$ cat src/rtl/lv_rac_arb_if.sv
// lv_rac_arb_if: requester / register-bank bundle around the register-access arbiter.
//   Requesters : OWT (0), SPI (1), WDG (2) level req + addr (+ wr/wdata for OWT/SPI),
//                one-cycle ack each, shared rdata/crc/err response.
//   Bank side  : req/wr/addr/wdata out, ack/rdata/crc in; o_tmo_err to the fault collector.
// slave modport = arbiter view, master modport = environment (requesters + bank) view.
interface lv_rac_arb_if #(
  parameter int REG_AW    = 7,
  parameter int REG_DW    = 8,
  parameter int REG_CRC_W = 8
);
  logic                 i_owt_rac_req, i_spi_rac_req, i_wdg_rac_req;
  logic                 i_owt_rac_wr, i_spi_rac_wr;
  logic [REG_AW-1:0]    i_owt_rac_addr, i_spi_rac_addr, i_wdg_rac_addr;
  logic [REG_DW-1:0]    i_owt_rac_wdata, i_spi_rac_wdata;
  logic                 o_rac_owt_ack, o_rac_spi_ack, o_rac_wdg_ack;
  logic [REG_DW-1:0]    o_rac_rdata;
  logic [REG_CRC_W-1:0] o_rac_crc;
  logic                 o_rac_err;
  logic                 o_bank_req, o_bank_wr;
  logic [REG_AW-1:0]    o_bank_addr;
  logic [REG_DW-1:0]    o_bank_wdata;
  logic                 i_bank_ack;
  logic [REG_DW-1:0]    i_bank_rdata;
  logic [REG_CRC_W-1:0] i_bank_crc;
  logic                 o_tmo_err;

  modport slave (
    input  i_owt_rac_req, i_spi_rac_req, i_wdg_rac_req, i_owt_rac_wr, i_spi_rac_wr,
           i_owt_rac_addr, i_spi_rac_addr, i_wdg_rac_addr, i_owt_rac_wdata, i_spi_rac_wdata,
           i_bank_ack, i_bank_rdata, i_bank_crc,
    output o_rac_owt_ack, o_rac_spi_ack, o_rac_wdg_ack, o_rac_rdata, o_rac_crc, o_rac_err,
           o_bank_req, o_bank_wr, o_bank_addr, o_bank_wdata, o_tmo_err
  );

  modport master (
    output i_owt_rac_req, i_spi_rac_req, i_wdg_rac_req, i_owt_rac_wr, i_spi_rac_wr,
           i_owt_rac_addr, i_spi_rac_addr, i_wdg_rac_addr, i_owt_rac_wdata, i_spi_rac_wdata,
           i_bank_ack, i_bank_rdata, i_bank_crc,
    input  o_rac_owt_ack, o_rac_spi_ack, o_rac_wdg_ack, o_rac_rdata, o_rac_crc, o_rac_err,
           o_bank_req, o_bank_wr, o_bank_addr, o_bank_wdata, o_tmo_err
  );
endinterface

$ cat src/rtl/lv_rac_arb.sv
// lv_rac_arb: round-robin arbiter sharing the register-bank port among OWT, SPI and WDG.
//   i_clk  : system clock
//   i_rst  : synchronous active-high reset
//   rac    : lv_rac_arb_if.slave -- requester handshakes, shared response bus, bank port,
//            and the o_tmo_err timeout pulse.
// One transaction at a time: IDLE arbitrates, ISSUE holds the bank request until the bank
// acks or the timeout expires, DONE is a one-cycle guard so a requester's registered req
// drop is never mistaken for a new request.
module lv_rac_arb #(
  parameter int REG_AW      = 7,
  parameter int REG_DW      = 8,
  parameter int REG_CRC_W   = 8,
  parameter int ACK_TMO_CYC = 16
) (
  input logic         i_clk,
  input logic         i_rst,
  lv_rac_arb_if.slave rac
);
  localparam int NREQ = 3;
  localparam logic [7:0] TMO_LAST = 8'(ACK_TMO_CYC - 1);

  typedef enum logic [1:0] {ST_IDLE, ST_ISSUE, ST_DONE} state_e;

  // requester index 0=OWT, 1=SPI, 2=WDG; WDG is read-only
  logic [NREQ-1:0]             req_vec, wr_vec;
  logic [NREQ-1:0][REG_AW-1:0] addr_vec;
  logic [NREQ-1:0][REG_DW-1:0] wdata_vec;

  assign req_vec   = {rac.i_wdg_rac_req, rac.i_spi_rac_req, rac.i_owt_rac_req};
  assign wr_vec    = {1'b0, rac.i_spi_rac_wr, rac.i_owt_rac_wr};
  assign addr_vec  = {rac.i_wdg_rac_addr, rac.i_spi_rac_addr, rac.i_owt_rac_addr};
  assign wdata_vec = {REG_DW'(0), rac.i_spi_rac_wdata, rac.i_owt_rac_wdata};

  state_e               state_q, state_d;
  logic [1:0]           last_grant_q, last_grant_d, grant_q, grant_d;
  logic [7:0]           tmo_cnt_q, tmo_cnt_d;
  logic                 bank_req_q, bank_req_d, bank_wr_q, bank_wr_d;
  logic [REG_AW-1:0]    bank_addr_q, bank_addr_d;
  logic [REG_DW-1:0]    bank_wdata_q, bank_wdata_d;
  logic [NREQ-1:0]      ack_q, ack_d;
  logic [REG_DW-1:0]    rdata_q, rdata_d;
  logic [REG_CRC_W-1:0] crc_q, crc_d;
  logic                 err_q, err_d, tmo_err_q, tmo_err_d;

  // round-robin pick: first requester found scanning from last_grant+1 (mod 3)
  logic [1:0] win;
  logic       win_vld;
  logic [2:0] cand;
  always_comb begin
    win     = 2'd0;
    win_vld = 1'b0;
    cand    = 3'd0;
    for (int k = 0; k < NREQ; k++) begin
      cand = {1'b0, last_grant_q} + 3'd1 + 3'(k);
      if (cand >= 3'd3) cand = cand - 3'd3;
      if (!win_vld && req_vec[cand[1:0]]) begin
        win     = cand[1:0];
        win_vld = 1'b1;
      end
    end
  end

  always_comb begin
    state_d      = state_q;
    last_grant_d = last_grant_q;
    grant_d      = grant_q;
    tmo_cnt_d    = tmo_cnt_q;
    bank_req_d   = bank_req_q;
    bank_wr_d    = bank_wr_q;
    bank_addr_d  = bank_addr_q;
    bank_wdata_d = bank_wdata_q;
    rdata_d      = rdata_q;
    crc_d        = crc_q;
    ack_d        = '0;
    err_d        = 1'b0;
    tmo_err_d    = 1'b0;
    case (state_q)
      ST_IDLE: if (win_vld) begin
        state_d      = ST_ISSUE;
        grant_d      = win;
        last_grant_d = win;
        tmo_cnt_d    = '0;
        bank_req_d   = 1'b1;
        bank_wr_d    = wr_vec[win];
        bank_addr_d  = addr_vec[win];
        bank_wdata_d = wdata_vec[win];
      end
      ST_ISSUE: begin
        tmo_cnt_d = tmo_cnt_q + 8'd1;
        // ack is checked first so an ack on the terminal count still completes normally
        if (rac.i_bank_ack) begin
          rdata_d          = rac.i_bank_rdata;
          crc_d            = rac.i_bank_crc;
          ack_d[grant_q]   = 1'b1;
          bank_req_d       = 1'b0;
          bank_wr_d        = 1'b0;
          tmo_cnt_d        = '0;
          state_d          = ST_DONE;
        end else if (tmo_cnt_q == TMO_LAST) begin
          rdata_d          = '0;
          crc_d            = '0;
          err_d            = 1'b1;
          tmo_err_d        = 1'b1;
          ack_d[grant_q]   = 1'b1;
          bank_req_d       = 1'b0;
          bank_wr_d        = 1'b0;
          tmo_cnt_d        = '0;
          state_d          = ST_DONE;
        end
      end
      ST_DONE: state_d = ST_IDLE;
      default: state_d = ST_IDLE;
    endcase
  end

  always_ff @(posedge i_clk) begin
    if (i_rst) begin
      state_q      <= ST_IDLE;
      last_grant_q <= 2'd2;
      grant_q      <= 2'd0;
      tmo_cnt_q    <= '0;
      bank_req_q   <= 1'b0;
      bank_wr_q    <= 1'b0;
      bank_addr_q  <= '0;
      bank_wdata_q <= '0;
      ack_q        <= '0;
      rdata_q      <= '0;
      crc_q        <= '0;
      err_q        <= 1'b0;
      tmo_err_q    <= 1'b0;
    end else begin
      state_q      <= state_d;
      last_grant_q <= last_grant_d;
      grant_q      <= grant_d;
      tmo_cnt_q    <= tmo_cnt_d;
      bank_req_q   <= bank_req_d;
      bank_wr_q    <= bank_wr_d;
      bank_addr_q  <= bank_addr_d;
      bank_wdata_q <= bank_wdata_d;
      ack_q        <= ack_d;
      rdata_q      <= rdata_d;
      crc_q        <= crc_d;
      err_q        <= err_d;
      tmo_err_q    <= tmo_err_d;
    end
  end

  assign rac.o_rac_owt_ack = ack_q[0];
  assign rac.o_rac_spi_ack = ack_q[1];
  assign rac.o_rac_wdg_ack = ack_q[2];
  assign rac.o_rac_rdata   = rdata_q;
  assign rac.o_rac_crc     = crc_q;
  assign rac.o_rac_err     = err_q;
  assign rac.o_bank_req    = bank_req_q;
  assign rac.o_bank_wr     = bank_wr_q;
  assign rac.o_bank_addr   = bank_addr_q;
  assign rac.o_bank_wdata  = bank_wdata_q;
  assign rac.o_tmo_err     = tmo_err_q;
endmodule
$ cat src/flat_wrapper.sv
// flat-port wrapper written by rule: the top's interface ports become plain ports
module lv_rac_arb_flat 
#(
  parameter int REG_AW      = 7,
  parameter int REG_DW      = 8,
  parameter int REG_CRC_W   = 8,
  parameter int ACK_TMO_CYC = 16
)
  (i_clk, i_rst, rac_i_owt_rac_req, rac_i_spi_rac_req, rac_i_wdg_rac_req, rac_i_owt_rac_wr, rac_i_spi_rac_wr, rac_i_owt_rac_addr, rac_i_spi_rac_addr, rac_i_wdg_rac_addr, rac_i_owt_rac_wdata, rac_i_spi_rac_wdata, rac_i_bank_ack, rac_i_bank_rdata, rac_i_bank_crc, rac_o_rac_owt_ack, rac_o_rac_spi_ack, rac_o_rac_wdg_ack, rac_o_rac_rdata, rac_o_rac_crc, rac_o_rac_err, rac_o_bank_req, rac_o_bank_wr, rac_o_bank_addr, rac_o_bank_wdata, rac_o_tmo_err);
  lv_rac_arb_if #(.REG_AW(REG_AW), .REG_DW(REG_DW), .REG_CRC_W(REG_CRC_W)) rac_i ();
  input logic i_clk;
  input logic i_rst;
  input wire logic [$bits(rac_i.i_owt_rac_req)-1:0] rac_i_owt_rac_req;
  input wire logic [$bits(rac_i.i_spi_rac_req)-1:0] rac_i_spi_rac_req;
  input wire logic [$bits(rac_i.i_wdg_rac_req)-1:0] rac_i_wdg_rac_req;
  input wire logic [$bits(rac_i.i_owt_rac_wr)-1:0] rac_i_owt_rac_wr;
  input wire logic [$bits(rac_i.i_spi_rac_wr)-1:0] rac_i_spi_rac_wr;
  input wire logic [$bits(rac_i.i_owt_rac_addr)-1:0] rac_i_owt_rac_addr;
  input wire logic [$bits(rac_i.i_spi_rac_addr)-1:0] rac_i_spi_rac_addr;
  input wire logic [$bits(rac_i.i_wdg_rac_addr)-1:0] rac_i_wdg_rac_addr;
  input wire logic [$bits(rac_i.i_owt_rac_wdata)-1:0] rac_i_owt_rac_wdata;
  input wire logic [$bits(rac_i.i_spi_rac_wdata)-1:0] rac_i_spi_rac_wdata;
  input wire logic [$bits(rac_i.i_bank_ack)-1:0] rac_i_bank_ack;
  input wire logic [$bits(rac_i.i_bank_rdata)-1:0] rac_i_bank_rdata;
  input wire logic [$bits(rac_i.i_bank_crc)-1:0] rac_i_bank_crc;
  output wire logic [$bits(rac_i.o_rac_owt_ack)-1:0] rac_o_rac_owt_ack;
  output wire logic [$bits(rac_i.o_rac_spi_ack)-1:0] rac_o_rac_spi_ack;
  output wire logic [$bits(rac_i.o_rac_wdg_ack)-1:0] rac_o_rac_wdg_ack;
  output wire logic [$bits(rac_i.o_rac_rdata)-1:0] rac_o_rac_rdata;
  output wire logic [$bits(rac_i.o_rac_crc)-1:0] rac_o_rac_crc;
  output wire logic [$bits(rac_i.o_rac_err)-1:0] rac_o_rac_err;
  output wire logic [$bits(rac_i.o_bank_req)-1:0] rac_o_bank_req;
  output wire logic [$bits(rac_i.o_bank_wr)-1:0] rac_o_bank_wr;
  output wire logic [$bits(rac_i.o_bank_addr)-1:0] rac_o_bank_addr;
  output wire logic [$bits(rac_i.o_bank_wdata)-1:0] rac_o_bank_wdata;
  output wire logic [$bits(rac_i.o_tmo_err)-1:0] rac_o_tmo_err;
  assign rac_i.i_owt_rac_req = rac_i_owt_rac_req;
  assign rac_i.i_spi_rac_req = rac_i_spi_rac_req;
  assign rac_i.i_wdg_rac_req = rac_i_wdg_rac_req;
  assign rac_i.i_owt_rac_wr = rac_i_owt_rac_wr;
  assign rac_i.i_spi_rac_wr = rac_i_spi_rac_wr;
  assign rac_i.i_owt_rac_addr = rac_i_owt_rac_addr;
  assign rac_i.i_spi_rac_addr = rac_i_spi_rac_addr;
  assign rac_i.i_wdg_rac_addr = rac_i_wdg_rac_addr;
  assign rac_i.i_owt_rac_wdata = rac_i_owt_rac_wdata;
  assign rac_i.i_spi_rac_wdata = rac_i_spi_rac_wdata;
  assign rac_i.i_bank_ack = rac_i_bank_ack;
  assign rac_i.i_bank_rdata = rac_i_bank_rdata;
  assign rac_i.i_bank_crc = rac_i_bank_crc;
  assign rac_o_rac_owt_ack = rac_i.o_rac_owt_ack;
  assign rac_o_rac_spi_ack = rac_i.o_rac_spi_ack;
  assign rac_o_rac_wdg_ack = rac_i.o_rac_wdg_ack;
  assign rac_o_rac_rdata = rac_i.o_rac_rdata;
  assign rac_o_rac_crc = rac_i.o_rac_crc;
  assign rac_o_rac_err = rac_i.o_rac_err;
  assign rac_o_bank_req = rac_i.o_bank_req;
  assign rac_o_bank_wr = rac_i.o_bank_wr;
  assign rac_o_bank_addr = rac_i.o_bank_addr;
  assign rac_o_bank_wdata = rac_i.o_bank_wdata;
  assign rac_o_tmo_err = rac_i.o_tmo_err;
  lv_rac_arb #(.REG_AW(REG_AW), .REG_DW(REG_DW), .REG_CRC_W(REG_CRC_W), .ACK_TMO_CYC(ACK_TMO_CYC)) u_core (.i_clk(i_clk), .i_rst(i_rst), .rac(rac_i));
endmodule
$ cat config.mk
export PLATFORM = asap7
export DESIGN_NAME = lv_rac_arb_flat
export DESIGN_NICKNAME = d
export VERILOG_FILES = /design/src/rtl/lv_rac_arb_if.sv /design/src/rtl/lv_rac_arb.sv /design/src/flat_wrapper.sv
export SDC_FILE = /design/constraint.sdc
export NUM_CORES = 1
export LEC_CHECK = 0
export BUFFER_PORTS_ARGS = -buffer_cell BUFx2_ASAP7_75t_R
export CAP_MARGIN = 0
export CORE_ASPECT_RATIO = 1.2
export CORE_MARGIN = 1.2
export CORE_UTILIZATION = 47
export CORNER = WC
export CTS_CLUSTER_SIZE = 28
export DETAILED_ROUTE_END_ITERATION = 8
export GPL_TIMING_DRIVEN = 0
export PLACE_DENSITY = 0.89
export RECOVER_POWER = 50
export SYNTH_ARGS = -nofsm -noshare
export SYNTH_HDL_FRONTEND = slang
export SYNTH_SLANG_ARGS = --single-unit
$ cat constraint.sdc
# times in ps, capacitances in fF
create_clock -name i_clk -period 420 [get_ports i_clk]
set_input_delay 84 -clock i_clk [delete_from_list [all_inputs] [get_ports i_clk]]
set_output_delay 84 -clock i_clk [all_outputs]
set_load 0.5 [all_outputs]
$ cat asap7_excerpts/config.mk
# From asap7/config.mk (excerpt)
# A value set with ?= is a default, which the design's own settings replace.
export DONT_USE_CELLS          = *x1p*_ASAP7* *xp*_ASAP7*
export DONT_USE_CELLS          += SDF* ICG*
export IO_PLACER_H             ?= M4
export IO_PLACER_V             ?= M5
export PLACE_DENSITY ?= 0.60
export MIN_ROUTING_LAYER       ?= M2
export MIN_CLK_ROUTING_LAYER   ?= M4
export MAX_ROUTING_LAYER       ?= M7
$ cat asap7_excerpts/tech.lef
# From asap7/lef/asap7_tech_1x_201209.lef (excerpt)
LAYER M2
  TYPE ROUTING ;
  DIRECTION HORIZONTAL ;
  WIDTH 0.018 ;
  PITCH 0.045 0.036 ;
END M2
LAYER M3
  TYPE ROUTING ;
  DIRECTION VERTICAL ;
  PITCH 0.036 ;
  WIDTH 0.018 ;
END M3
LAYER M4
  TYPE ROUTING ;
  DIRECTION HORIZONTAL ;
  PITCH 0.048 ;
  WIDTH 0.024 ;
END M4
LAYER M5
  TYPE ROUTING ;
  DIRECTION VERTICAL ;
  PITCH 0.048 ;
  WIDTH 0.024 ;
END M5
LAYER M6
  TYPE ROUTING ;
  DIRECTION HORIZONTAL ;
  PITCH 0.064 ;
  WIDTH 0.032 ;
END M6
LAYER M7
  TYPE ROUTING ;
  DIRECTION VERTICAL ;
  PITCH 0.064 ;
  WIDTH 0.032 ;
  TYPE ROUTING ;
  DIRECTION VERTICAL ;
END M7
# From asap7/lef/asap7sc7p5t_28_R_1x_220121a.lef (excerpt)
SITE asap7sc7p5t
  CLASS CORE ;
  SIZE 0.054 BY 0.270 ;
END asap7sc7p5t
$ cat asap7_excerpts/setRC.tcl
# From asap7/setRC.tcl (excerpt)
# kohm/um and fF/um, for estimates until the routed wires are extracted.
set_layer_rc -layer M2 -resistance 4.62311E-02 -capacitance 1.84542E-01
set_layer_rc -layer M3 -resistance 3.63251E-02 -capacitance 1.53955E-01
set_layer_rc -layer M4 -resistance 2.03083E-02 -capacitance 1.89434E-01
set_layer_rc -layer M5 -resistance 1.93005E-02 -capacitance 1.71593E-01
set_layer_rc -layer M6 -resistance 1.18619E-02 -capacitance 1.76146E-01
set_layer_rc -layer M7 -resistance 1.25311E-02 -capacitance 1.47030E-01
set_wire_rc -signal -resistance 3.23151E-02 -capacitance 1.73323E-01
set_wire_rc -clock -resistance 5.13971E-02 -capacitance 1.44549E-01
$ cat asap7_excerpts/cells.lib
/* Parts of the Liberty data used for synthesis and timing (excerpt, values as in the source). It
   holds, for a selection of cell families, the type with the most instances after synthesis of run
   1. Some cells of the worst setup path after layout of run 1 are included. Delay tables are given
   for some arcs of that path. The other tables are samples, cut to their first index points. All
   files have the units and conditions of the first. Other cells, attributes and tables are omitted.
   */
/* asap7/lib/NLDM/asap7sc7p5t_INVBUF_RVT_SS_nldm_220122.lib.gz */
library (asap7sc7p5t_INVBUF_RVT_SS_nldm_211120) {
  delay_model : table_lookup;
  capacitive_load_unit (1,ff);
  leakage_power_unit : "1pW";
  time_unit : "1ps";
  voltage_unit : "1V";
  nom_temperature : 100;
  nom_voltage : 0.63;
  operating_conditions (PVT_0P63V_100C) {
    process : 1;
    temperature : 100;
    voltage : 0.63;
  }
  cell (INVx1_ASAP7_75t_R) {
    area : 0.04374;
    leakage_power () {
      value : 707.158;
    }
    pin (Y) {
      direction : output;
      function : "!A";
    }
    pin (A) {
      direction : input;
      capacitance : 0.578766;
      rise_capacitance : 0.578766;
      fall_capacitance : 0.578112;
    }
  }
}
/* asap7/lib/NLDM/asap7sc7p5t_OA_RVT_SS_nldm_211120.lib.gz */
library (asap7sc7p5t_OA_RVT_SS_nldm_211120) {
  lu_table_template (delay_template_7x7_x1) {
    variable_1 : input_net_transition;
    variable_2 : total_output_net_capacitance;
  }
  power_lut_template (power_template_7x7_x1) {
    variable_1 : input_transition_time;
    variable_2 : total_output_net_capacitance;
  }
  cell (OA21x2_ASAP7_75t_R) {
    area : 0.10206;
    leakage_power () {
      value : 2495.68;
    }
    pin (Y) {
      direction : output;
      function : "(A1 * B) + (A2 * B)";
      timing () {
        related_pin : "A1";
        timing_sense : positive_unate;
        timing_type : combinational;
        cell_rise (delay_template_7x7_x1) {
          index_1 ("5, 10, 20, 40, 80, 160, 320");
          index_2 ("1.44, 2.88, 5.76, 11.52, 23.04, 46.08, 92.16");
          values ( \
            "30.1973, 35.9995, 46.1266, 65.0827, 102.224, 176.124, 323.655", \
            "31.7284, 37.5386, 47.669, 66.6202, 103.766, 177.669, 325.215", \
            "35.1807, 40.9632, 51.1013, 70.0567, 107.191, 181.087, 328.617", \
            "41.7221, 47.4843, 57.5448, 76.5011, 113.65, 187.568, 335.124", \
            "52.1148, 57.9889, 68.2096, 87.2238, 124.394, 198.317, 345.894", \
            "66.5878, 72.7347, 82.9906, 102.009, 139.286, 213.206, 360.793", \
            "86.1749, 92.9303, 103.567, 122.737, 159.909, 234.004, 381.746" \
          );
        }
      }
      internal_power () {
        related_pin : "B";
        when : "(!A1 * A2)";
        rise_power (power_template_7x7_x1) {
          index_1 ("5, 10, 20");
          index_2 ("1.44, 2.88");
          values ( \
            "0.137654, 0.143701", \
            "0.135728, 0.141562", \
            "0.132475, 0.137758" \
          );
        }
      }
    }
    pin (A1) {
      direction : input;
      capacitance : 0.513005;
      rise_capacitance : 0.508331;
      fall_capacitance : 0.513005;
    }
    pin (A2) {
      direction : input;
      capacitance : 0.542924;
      rise_capacitance : 0.542924;
      fall_capacitance : 0.542145;
    }
    pin (B) {
      direction : input;
      capacitance : 0.531608;
      rise_capacitance : 0.531608;
      fall_capacitance : 0.525547;
    }
  }
}
/* asap7/lib/NLDM/asap7sc7p5t_SEQ_RVT_SS_nldm_220123.lib */
library (asap7sc7p5t_SEQ_RVT_SS_nldm_220123) {
  power_lut_template (passive_power_template_7x1) {
    variable_1 : input_transition_time;
  }
  cell (DFFHQNx1_ASAP7_75t_R) {
    area : 0.2916;
    leakage_power () {
      value : 3148.24;
    }
    pin (QN) {
      direction : output;
      function : "IQN";
    }
    pin (CLK) {
      direction : input;
      capacitance : 0.446638;
      rise_capacitance : 0.446567;
      fall_capacitance : 0.446638;
      internal_power () {
        when : "(!D * !QN)";
        fall_power (passive_power_template_7x1) {
          index_1 ("5, 10");
          values ( \
            "0.451302, 0.449199" \
          );
        }
      }
    }
    pin (D) {
      direction : input;
      capacitance : 0.524726;
      rise_capacitance : 0.524726;
      fall_capacitance : 0.518657;
    }
    ff (IQN,IQNN) {
      clocked_on : "CLK";
      next_state : "!D";
    }
  }
}
/* asap7/lib/NLDM/asap7sc7p5t_SIMPLE_RVT_SS_nldm_211120.lib.gz */
library (asap7sc7p5t_SIMPLE_RVT_SS_nldm_211120) {
  lu_table_template (delay_template_7x7_x1) {
    variable_1 : input_net_transition;
    variable_2 : total_output_net_capacitance;
  }
  cell (NAND2x1_ASAP7_75t_R) {
    area : 0.08748;
    pin (Y) {
      direction : output;
      function : "(!A) + (!B)";
      timing () {
        related_pin : "B";
        timing_sense : negative_unate;
        timing_type : combinational;
        cell_rise (delay_template_7x7_x1) {
          index_1 ("5, 10, 20, 40, 80, 160, 320");
          index_2 ("0.72, 1.44, 2.88, 5.76, 11.52, 23.04, 46.08");
          values ( \
            "12.3744, 17.2705, 26.6898, 45.2205, 82.0822, 155.694, 302.851", \
            "13.9611, 18.9133, 28.3629, 46.9443, 83.8282, 157.491, 304.64", \
            "17.548, 22.3197, 31.8669, 50.5575, 87.4359, 161.049, 308.168", \
            "23.1055, 29.3877, 39.2225, 57.8283, 94.6082, 168.332, 315.63", \
            "30.7731, 39.3122, 52.6255, 72.7843, 109.539, 182.741, 330.503", \
            "41.2719, 53.0757, 71.5333, 99.1841, 140.36, 213.306, 360.3", \
            "56.4957, 71.9807, 96.7436, 134.789, 192.036, 275.345, 422.132" \
          );
        }
      }
    }
    pin (A) {
      direction : input;
      capacitance : 0.924899;
      rise_capacitance : 0.924899;
      fall_capacitance : 0.89242;
    }
    pin (B) {
      direction : input;
      capacitance : 0.924444;
      rise_capacitance : 0.924352;
      fall_capacitance : 0.924444;
    }
  }
}
### Word level (Yosys, flattened, before mapping)

Cells that the tools add are included.

* flip-flop bits (word level): 51
* bits in latches: 0
* RAM bits: 0
* ROM bits: 0
* input bits: 61
* word-level logic and storage cells: 91
* memories: 0

* add/sub/neg operators: 7
* multiply operators: 0
* divide/modulo/power cells: 0
* $lt $le $gt $ge: 9
* equality and inequality tests: 4
* shifts and indexed selects: 0
* muxes and demuxes: 43
* bitwise logic cells: 1
* reductions and logical operators: 15

Operator list (count)
* two-way mux 8 bit: 7
* two-way mux 2 bit: 9
* binary-select mux 8 bit (select 2 bit): 1
* case mux 8 bit (2 select lines): 1
* less-than comparator 2 x 3 -> 1 bit, second input constant: 5
* binary-select mux 7 bit (select 2 bit): 1
* two-way mux 1 bit: 13
* >= comparator 3 x 2 -> 1 bit, second input constant: 3
* adder 8 x 1 -> 8 bit, second input constant: 1
* binary-select mux 1 bit (select 2 bit): 4
* == test 8 x 4 -> 1 bit, second input constant: 1
* AND reduction 2 bit: 4
* two-way mux 7 bit: 1
* two-way mux 3 bit: 2
* subtractor 2 bit, second input constant: 3
* case mux 1 bit (2 select lines): 2
* case mux 2 bit (2 select lines): 1
* nonzero test 2 bit: 2
* adder 2 x 1 -> 3 bit, second input constant: 1
* adder 3 x 1 -> 3 bit, second input constant: 1
* adder 3 x 2 -> 3 bit, second input constant: 1
* logical AND 1 bit: 3
* != test 3 x 2 -> 1 bit, second input constant: 1
* AND reduction 3 bit: 1
* other kinds (9): 10

### Longest topological paths before layout

Gate-level depths: netlist of run 1.

* depth in word-level cells: 16
* gate-level depth with buffers: 8
* mapped depth without buffers: 5

### Worst setup path before layout of run 1

No wires, ideal clock.

* path type: reg-to-reg
* start point: reg u_core.tmo_cnt_q[1]
* end point: reg u_core.crc_q[0] (netlist: u_core.rac.o_rac_crc[0])
* library setup time: 8.7 ps
* data arrival time: 424.8 ps
* setup slack: -13.4 ps
* stages on the path, launching flop included: 7
* path buffers: 1
* clock period less this slack: 433.4 ps
* cell sequence: DFFHQNx1 OR4x1 OR5x1 AO21x2 BUFx3 AO22x1 AND2x2

* longest elaborated chain between the ends: 3

Ends and longest elaborated chain
* start: declaration: line lv_rac_arb.sv:36 `logic [7:0] tmo_cnt_q, tmo_cnt_d;`
* start signal: assignment: line lv_rac_arb.sv:135 `tmo_cnt_q <= tmo_cnt_d;`
* == test 8 x 4 -> 1 bit: line lv_rac_arb.sv:99 `end else if (tmo_cnt_q == TMO_LAST) begin`
* nonzero test 2 bit (no line)
* AND reduction 2 bit (no line)
* end signal: assignment: line lv_rac_arb.sv:142 `crc_q <= crc_d;`
* end: declaration: line lv_rac_arb.sv:42 `logic [REG_CRC_W-1:0] crc_q, crc_d;`

Every way passes these cells.
A chain may end at the register's enable or synchronous reset.

### Use of the excerpt's cells after synthesis of run 1

Cells by type
* INVx1: count 55, area of all instances 2.406 um^2
* DFFHQNx1: count 50, area of all instances 14.580 um^2
* OA21x2: count 48, area of all instances 4.899 um^2
* NAND2x1: count 5, area of all instances 0.437 um^2
* types not in the excerpt (20): count 160, area of all instances 15.207 um^2
* total: count 318, area of all instances 37.529 um^2

### Worst setup path after layout of run 1, arc by arc

With extracted wires. A load is pins plus wire; the timer also models wire resistance, so a delay can differ from the table's value at that load.

* path type: reg-to-reg
* clock arrival at the launching flip-flop: 86.1 ps

Arcs
* DFFHQNx1: timing arc CLK -> QN, edge in and out rise -> fall, input wire delay 0.0 ps, slew at the input 70.9 ps, fanout 1, load 0.79 fF, cell delay 90.2 ps, output arrival 176.3 ps
* BUFx3: timing arc A -> Y, edge in and out fall -> fall, input wire delay 0.1 ps, slew at the input 30.9 ps, fanout 9, load 7.02 fF, cell delay 44.6 ps, output arrival 221.0 ps
* AND2x2: timing arc A -> Y, edge in and out fall -> fall, input wire delay 1.1 ps, slew at the input 32.3 ps, fanout 2, load 1.59 fF, cell delay 39.9 ps, output arrival 262.0 ps
* NAND2x1: timing arc B -> Y, edge in and out fall -> rise, input wire delay 0.1 ps, slew at the input 16.3 ps, fanout 8, load 6.40 fF, cell delay 52.7 ps, output arrival 314.8 ps
* BUFx6f: timing arc A -> Y, edge in and out rise -> rise, input wire delay 1.4 ps, slew at the input 105.6 ps, fanout 10, load 6.51 fF, cell delay 50.8 ps, output arrival 367.1 ps
* AND4x1: timing arc D -> Y, edge in and out rise -> rise, input wire delay 0.7 ps, slew at the input 25.1 ps, fanout 1, load 0.64 fF, cell delay 46.6 ps, output arrival 414.3 ps
* OA21x2: timing arc A1 -> Y, edge in and out rise -> rise, input wire delay 0.1 ps, slew at the input 22.1 ps, fanout 1, load 0.62 fF, cell delay 32.6 ps, output arrival 447.0 ps
* OA21x2: timing arc A1 -> Y, edge in and out rise -> rise, input wire delay 0.1 ps, slew at the input 13.4 ps, fanout 1, load 0.56 fF, cell delay 29.4 ps, output arrival 476.4 ps

* data arrival time: 476.4 ps
* data required time: 486.3 ps
* setup slack: 9.9 ps

==> impl_metrics.json, run 1 <==
{
  "post-dp-hpwl_um": 654,
  "overflow": 0,
  "cts-root-buf": "BUFx2",
  "min_period_ps": 410,
  "grt_start_max_net_pins": 16,
  "switching_share_pct": 27.8,
  "fin_area_um2": 48.8,
  "die-area_um2": 129,
  "path_class": "reg2reg",
  "setup_viol": 0,
  "via_per_inst": 6.09,
  "synth_warnings": 1,
  "antenna_cells": 0,
  "synth.area.top_cells": "DFFHQNx1, OA21x2, AND2x2",
  "hold_violations": 0,
  "layout-drive-gt1-share_pct": 53.2,
  "wire_per_inst_um": 1.60,
  "row_count": 35,
  "clockBufferDepth": 2,
  "clock_skew_ps": 9.23,
  "clkTransAtPathRegs_ps": 71,
  "peakVddDrop_mv": 1.85,
  "drtIter0Drc": 51,
  "critPathArrivalTime_ps": 476,
  "dr.pass1.iters": 2,
  "p_int_uw": 181,
  "numPortBuffers": 98,
  "synth_cell_types": 24,
  "cts_htree_levels": 2,
  "nets": 496,
  "path_max_fanout": 10,
  "p_comb_share_pct": 30.6,
  "rsz0062_at_grt": "no",
  "fp.dieH_um": 12.2,
  "drtAntennaViolNets": 0,
  "drc": 0,
  "start_kind": "flip-flop",
  "p_seq_share_pct": 49.6,
  "die_x_um": 10.6,
  "leakage_uw": 0.638,
  "min_path_type": "in2reg",
  "endpoint_kind": "flip-flop",
  "worst_slew_pin_slew_ps": 106,
  "place_congestion": 0.513,
  "run_status": "completed",
  "min_period_over_period_pct": 97.6,
  "grt_pass1_vias": 3088,
  "post-synth-top-area-cell": "DFFHQNx1",
  "tritoncts": "built",
  "fillers": 399,
  "synth_fp_nets": 379,
  "cap_violations": 0,
  "ioPinCount": 99,
  "p_clk_share_pct": 19.7,
  "syn_area_um2": 37.5,
  "power_density_nw_per_um2": 5170,
  "slew_viol_final": 0,
  "num_vias": 3081,
  "grt_usage_pct": 7.64,
  "syn_avg_cell_area_um2": 0.118,
  "tns_ps": 0,
  "ys_seq_area_share_pct": 38.9,
  "clock-sinks": 50,
  "wl_um": 812,
  "synthCells": 318,
  "grt_pass1_wl_mm": 1.31,
  "synthToLayoutAreaGrowth_pct": 30.0,
  "switchingPower_uw": 70.1,
  "fin_util_pct": 63.7,
  "worstPathRequired_ps": 486,
  "synth_top_area_share_pct": 38.9,
  "slew_headroom_pct": 67.0,
  "ys_seq_elements": 50,
  "placed_area_um2": 46.8,
  "initial_core_util_pct": 49.0,
  "cts_buffers": 5,
  "pre_cts_ws_ps": -30.7,
  "coreArea_um2": 76.5,
  "clk_latency_ps": 86,
  "fmax_mhz": 2440,
  "finalWorstSetupSlack_ps": 9.91
}
-- area by class of cell --
class / instances / area (µm²) / area share [%]
inverter: 55 / 2.41 / 4.93
multi-input combinational: 190 / 19.0 / 38.9
timing repair buffer: 110 / 8.19 / 16.8
buffer: 23 / 1.95 / 4.01
sequential: 50 / 14.6 / 29.9
clock inverter: 2 / 0.146 / 0.299
tap: 70 / 2.04 / 4.19
clock buffer: 6 / 0.481 / 0.987
-- timing repair --
item	4_1_cts	5_1_grt
endpoints found under the setup margin	35	25
setup buffers	8	4
pin swaps	4	3
resized for setup	5	5
hold buffers	0	0
-- final timing paths --
kind	slack, ps	end	start	cells after the start
max	10	u_core.rac.o_bank_addr[5]	u_core.grant_q[0]	7
min	14	u_core.grant_q[1]	i_rst	2
min reg2reg	93	u_core.grant_q[1]	u_core.grant_q[1]	1
max reg2reg	10	u_core.rac.o_bank_addr[5]	u_core.grant_q[0]	7
-- kinds of logic (layout without fill, tap and decap cells) --
| family | Yosys count | after routing | share of synthesized area (%) |
|---|---|---|---|
| simple gates | 100 | 100 | 24.3 |
| buf+inv | 78 | 196 | 10.9 |
| compound gates | 90 | 90 | 25.9 |
| flops | 50 | 50 | 38.9 |
-- synth_stat cells --
cell       n
AOI211x1   1
OR5x1      1
AOI21x1    2
AND4x1    17
BUFx2     22
OA21x2    48
INVx1     55
AO32x1     3
AND2x2    32
AO22x1    16
OA211x2    4
AND5x1     1
OR2x2      4
NAND2x1    5
OR3x1      8
AO21x2     1
BUFx3      1
NOR2x1     4
OAI21x1    3
OR4x1      1
DFFHQNx1  50
AO21x1    12
NOR2x2     1
AND3x1    26
-- power by group through the flow --
stage	Sequential [µW]	Combinational [µW]	Clock, µW
2_1_floorplan	130	52.2	0
3_3_place_gp	130	71.7	0
3_5_place_dp	130	72.6	0
4_1_cts	125	74.9	49.9
5_1_grt	125	81.2	52.7
6_report	125	77.2	49.8
-- metal layers --
metal | track usage (%) | wire length, µm | share of wire, %
M5 | 2.56 | 42 | 5.2
M4 | 4.36 | 105 | 13
M6 | 0 | 0 | 0
M3 | 15.5 | 384 | 47
M2 | 14.8 | 279 | 34
M7 | 0 | 0 | 0
-- registers in the layout, indices dropped and copies added, names as in the netlist --
signal                   cells
u_core.ack_q                 3
u_core.grant_q               2
u_core.last_grant_q          1
u_core.rac.o_bank_addr       7
u_core.rac.o_bank_req        1
u_core.rac.o_bank_wdata      8
u_core.rac.o_bank_wr         1
u_core.rac.o_rac_crc         8
u_core.rac.o_rac_err         1
u_core.rac.o_rac_rdata       8
u_core.state_q               2
u_core.tmo_cnt_q             8
-- stage by stage --
step / hold slack [ps] / cells / total power, µW
finish: 13.8 / 506 / 252
global route: 8.85 / 506 / 259
CTS: 12.7 / 502 / 250
detailed placement: 95.0 / 486 / 203
global placement: 94.2 / 486 / 202
floorplan: 77.0 / 318 / 182
-- layout by cell type, fill, tap and decap left out --
| cell | synthesis | final |
|---|---|---|
| OR5x1 | 1 | 1 |
| OA21x2 | 48 | 48 |
| AND2x4 | 0 | 1 |
| AND5x1 | 1 | 1 |
| BUFx6f | 0 | 5 |
| OR4x1 | 1 | 1 |
| OR3x1 | 8 | 8 |
| AO22x1 | 16 | 16 |
| AO21x2 | 1 | 1 |
| INVx1 | 55 | 55 |
| BUFx4f | 0 | 1 |
| AOI21x1 | 2 | 2 |
| INVx3 | 0 | 2 |
| OA211x2 | 4 | 4 |
| DFFHQNx1 | 50 | 50 |
| AOI211x1 | 1 | 1 |
| AO21x1 | 12 | 12 |
| OR2x2 | 4 | 4 |
| NOR2x2 | 1 | 2 |
| BUFx2 | 22 | 127 |
| AO32x1 | 3 | 3 |
| NOR2x1 | 4 | 3 |
| AND2x2 | 32 | 31 |
| OAI21x1 | 3 | 3 |
| AND4x1 | 17 | 17 |
| AND3x1 | 26 | 26 |
| NAND2x1 | 5 | 5 |
| BUFx3 | 1 | 6 |
-- critical path, cell delays in order, from the launching register on --
cell      delay, ps
DFFHQNx1         90
BUFx3            45
AND2x2           40
NAND2x1          53
BUFx6f           51
AND4x1           47
OA21x2           33
OA21x2           29
(Power assumes the default switching activity.)
==> run 2, diff against run 1 <==
CORE_ASPECT_RATIO = 0.5   (was 1.2)
==> run 2 against run 1 <==
Compared with the run above:
- clock power rose by 28%
- cell count fell by 4.3%
- die area rose by 1.9%
- critical path depth fell by 1
- count of clock-buffer cells in the layout rose by 2
- power rose by 5.9%
- global-route usage rose by 0.25 points
- sequential share of layout area rose by 0.090 points
- routed wire length rose by 5.2%
- largest cell class unchanged
- largest power group unchanged
==> impl_metrics.json, run 2 (synthesis results as in run 1) <==
{
  "layout-drive-gt1-share_pct": 54.8,
  "min_period_over_period_pct": 97.6,
  "antenna_cells": 0,
  "wl_m2_um": 314,
  "hold_ws_ps": 24.0,
  "drtAntennaViolNets": 0,
  "multi_input_area_um2": 19.1,
  "clk_latency_ps": 84,
  "cp_slowest_stage_delay_ps": 89,
  "crit_slowest_cell": "DFFHQNx1",
  "peakVddDrop_mv": 2.61,
  "cts-root-buf": "BUFx4",
  "hold_violations": 0,
  "tritoncts": "built",
  "grt_pass1_wl_mm": 1.35,
  "via_per_inst": 6.63,
  "regArea_um2": 14.6,
  "start_kind": "flip-flop",
  "slew_headroom_pct": 69.8,
  "power_density_nw_per_um2": 5490,
  "synthToLayoutAreaGrowth_pct": 29.6,
  "numPortBuffers": 98,
  "ioPinCount": 99,
  "clock-sinks": 50,
  "run_status": "completed",
  "wl_um": 854,
  "worst_slew_pin_slew_ps": 96.7,
  "clockBufferDepth": 2,
  "critPathArrivalTime_ps": 492,
  "path_cells": "OR4x1, OR5x1, AO21x2, BUFx6f, AO22x1, AND2x2",
  "path_class": "reg2reg",
  "dr.pass1.iters": 2,
  "drtIter0Drc": 24,
  "coreArea_um2": 74.7,
  "die_x_um": 15.0,
  "die-area_um2": 131,
  "nets": 500,
  "fp.dieH_um": 8.72,
  "grt_pass1_vias": 2939,
  "rsz0062_at_grt": "no",
  "min_period_ps": 410,
  "wire_per_inst_um": 1.76,
  "slew_viol_final": 0,
  "fin_util_pct": 65.1,
  "endpoint_kind": "flip-flop",
  "drc": 0,
  "cts_htree_levels": 2,
  "cap_violations": 0,
  "worstPathRequired_ps": 502,
  "row_count": 22,
  "clock_skew_ps": 5.97,
  "routed-wl-m4_um": 106,
  "grt_start_max_net_pins": 15,
  "layout_commonest_cell": "BUFx2",
  "overflow": 0,
  "path_max_fanout": 10,
  "final_cell_mix": "BUFx2, INVx1, DFFHQNx1",
  "holdBufCountCts": 0,
  "cts_buffers": 5,
  "post-dp-hpwl_um": 652,
  "fmax_mhz": 2440,
  "setup_viol": 0,
  "clkTransAtPathRegs_ps": 40,
  "place_congestion": 0.514,
  "min_path_type": "in2reg",
  "wl_m3_um": 373,
  "leakage_uw": 0.653,
  "fillers": 389,
  "num_vias": 3209,
  "grt_usage_pct": 7.89,
  "initial_core_util_pct": 50.2
}
run 2: final timing paths:
check / from / endpoint / slack, ps / cells past startpoint
worst max-delay path: u_core.tmo_cnt_q[0] / u_core.rac.o_rac_rdata[6] / 10 / 6
worst max register to register: u_core.tmo_cnt_q[0] / u_core.rac.o_rac_rdata[6] / 10 / 6
worst min register to register: u_core.grant_q[1] / u_core.grant_q[1] / 96 / 1
worst min-delay path: i_rst / u_core.grant_q[1] / 24 / 2
run 2: report_power, final:
| group | leakage, µW | internal, µW | switching [µW] | total (µW) |
|---|---|---|---|---|
| combinational | 0.504 | 44.6 | 32.9 | 78.0 |
| clock | 0.0153 | 29.9 | 34.0 | 63.9 |
| sequential | 0.134 | 122 | 2.75 | 125 |
run 2: stage by stage:
step           area [µm²]  instances  total power (µW)  TNS [ps]  setup slack, ps
2_1_floorplan        37.6        318               182         0            0.546
3_3_place_gp         46.0        460               202      -594            -29.8
3_5_place_dp         46.0        460               203      -594            -29.8
4_1_cts              48.1        479               266     -22.8            -2.96
5_1_grt              48.6        484               275         0            0.403
6_report             48.6        484               267         0             10.3
run 2: final cells by class:
cell class | instances | share of cell area, %
timing repair buffer | 114 | 17.5
clock buffer | 8 | 1.86
tap | 44 | 2.64
multi-input combinational | 190 | 39.3
buffer | 23 | 3.84
inverter | 55 | 4.95
sequential | 50 | 30.0
run 2: what timing repair did:
item | in CTS | in global routing
setup buffers | 11 | 5
setup endpoints to repair | 31 | 37
pin swaps | 5 | 2
resized for setup | 7 | 6
run 2: worst max-delay path: cells and delay by family, from the launching register on:
family / cells / cell delay (ps)
AOI/OAI and AO/OA: 2 / 99
DFF: 1 / 89
and+or+nand+nor: 3 / 181
buffers and inverters: 1 / 36
run 2: per-layer routing:
metal	vias to the layer above	GRT usage (%)	share of wire, %
M7	-	0	0
M6	0	0	0
M5	0	3.81	7.0
M4	76	2.95	12
M3	230	14.9	44
M2	1593	16.9	37
M1	1310	-	-
==> run 3, diff against run 2 <==
CELL_PAD_IN_SITES_DETAIL_PLACEMENT = 1   (was unset)
CELL_PAD_IN_SITES_GLOBAL_PLACEMENT = 1   (was unset)
CORE_UTILIZATION = 35   (was 47)
==> run 3 against run 2 <==
Compared with the run above:
- fmax down 1.1%
- routed wire length up 12%
- combinational power is 1% higher
- critical path type unchanged
- largest cell class unchanged
==> impl_metrics.json, run 3 (synthesis results as in run 1) <==
{
  "clock_skew_ps": 6.59,
  "layout-drive-gt1-share_pct": 54.1,
  "p_comb_share_pct": 29.4,
  "clk_latency_ps": 85,
  "grt_pass1_vias": 3202,
  "hold_violations": 0,
  "dr.pass1.iters": 2,
  "grt_usage_pct": 7.08,
  "synthToLayoutAreaGrowth_pct": 30.3,
  "min_period_ps": 414,
  "num_vias": 3271,
  "ioPinCount": 99,
  "initial_core_util_pct": 36.7,
  "fin_util_pct": 47.8,
  "slew_headroom_pct": 71.7,
  "power_density_nw_per_um2": 5490,
  "start_kind": "flip-flop",
  "antenna_cells": 0,
  "peakVddDrop_mv": 1.68,
  "tritoncts": "built",
  "critPathArrivalTime_ps": 496,
  "clockBufferDepth": 2,
  "die_x_um": 17.0,
  "drc": 0,
  "min_period_over_period_pct": 98.7,
  "path_max_fanout": 5,
  "setup_viol": 0,
  "grt_pass1_wl_mm": 1.52,
  "fmax_mhz": 2410,
  "final_cell_mix": "BUFx2, INVx1, DFFHQNx1",
  "row_count": 26,
  "via_per_inst": 6.65,
  "die-area_um2": 166,
  "slew_viol_final": 0,
  "worstPathRequired_ps": 502,
  "wire_per_inst_um": 1.95,
  "clock-sinks": 50,
  "place_congestion": 0.564,
  "p_seq_share_pct": 46.4,
  "cap_violations": 0,
  "grt_start_max_net_pins": 15,
  "worst_slew_pin_slew_ps": 90.5,
  "switching_share_pct": 26.5,
  "wl_um": 960,
  "post-dp-hpwl_um": 712,
  "coreArea_um2": 102,
  "numPortBuffers": 98,
  "clkTransAtPathRegs_ps": 42,
  "endpoint_kind": "flip-flop",
  "nets": 500,
  "cts_htree_levels": 2,
  "cts-root-buf": "BUFx4",
  "overflow": 0,
  "path_class": "reg2reg",
  "p_int_uw": 197,
  "fillers": 746,
  "cts_buffers": 5,
  "drtIter0Drc": 30,
  "fp.dieH_um": 9.72,
  "holdBufCountCts": 0,
  "layout_commonest_cell": "BUFx2",
  "run_status": "completed",
  "min_path_type": "in2reg",
  "switchingPower_uw": 71.2,
  "rsz0062_at_grt": "yes",
  "power_uw": 268,
  "p_clk_share_pct": 24.1,
  "drtAntennaViolNets": 0,
  "leakage_uw": 0.651
}
## run 3: cell types whose count changed in the layout (fill, tap and decap cells not counted)
cell	delta
AO22x1	+3
BUFx6f	+1
BUFx2	-1
AO22x2	-3
## run 3: worst paths after layout
path                                           from                 endpoint  slack (ps)  cells past startpoint
worst min-delay path                          i_rst        u_core.grant_q[1]          25                      2
worst min register to register    u_core.grant_q[1]        u_core.grant_q[1]          95                      1
worst max-delay path            u_core.tmo_cnt_q[1]  u_core.rac.o_rac_crc[4]           6                      6
worst max register to register  u_core.tmo_cnt_q[1]  u_core.rac.o_rac_crc[4]           6                      6
## run 3: cell type report
type | instances | area, µm² | area share [%]
repair buffers | 115 | 8.59 | 17.6
plain buffers | 22 | 1.85 | 3.79
well taps | 52 | 1.52 | 3.10
clock buffers | 8 | 0.904 | 1.85
flip-flops and latches | 50 | 14.6 | 29.8
multi-input cells | 190 | 19.0 | 39.0
inverters | 55 | 2.41 | 4.92
## run 3: routing by layer
| metal | vias to the layer above | GRT usage (%) | wire, µm |
|---|---|---|---|
| M1 | 1310 | - | - |
| M6 | 0 | 0 | 0 |
| M4 | 82 | 2.61 | 88 |
| M2 | 1685 | 14.8 | 366 |
| M5 | 2 | 2.91 | 64 |
| M7 | - | 0 | 0 |
| M3 | 192 | 14.1 | 440 |
## run 3: repair_timing
action | 4_1_cts | 5_1_grt
setup endpoints to repair | 34 | 35
pin swaps | 2 | 1
cloned | 0 | 1
resized for setup | 4 | 8
setup buffers | 9 | 7
## run 3: metrics by stage
step	area (µm²)	instances	hold slack, ps	TNS (ps)	worst slack [ps]
after floorplan	37.6	318	77.0	0	0.546
after global placement	46.3	468	94.6	-610	-30.4
after detailed placement	46.3	468	96.5	-707	-37.1
after CTS	48.1	485	25.1	-1.64	-1.64
after global routing	48.9	492	24.0	-77.8	-11.3
final	48.9	492	24.9	0	5.58
## run 3: critical path, cell delays in order (launching register included)
cell and delay, ps:
DFFHQNx1 88, OR4x1 75, OR5x1 79, AO21x2 57, BUFx3 39, AO22x1 41, AND2x2 30
## run 3: power by group through the flow
stage	logic (µW)	registers [µW]	clock network, µW
5_1_grt	83.8	125	69.3
2_1_floorplan	52.2	130	0
4_1_cts	76.9	125	65.7
3_3_place_gp	73.0	130	0
6_report	79.0	125	64.8
3_5_place_dp	73.7	130	0
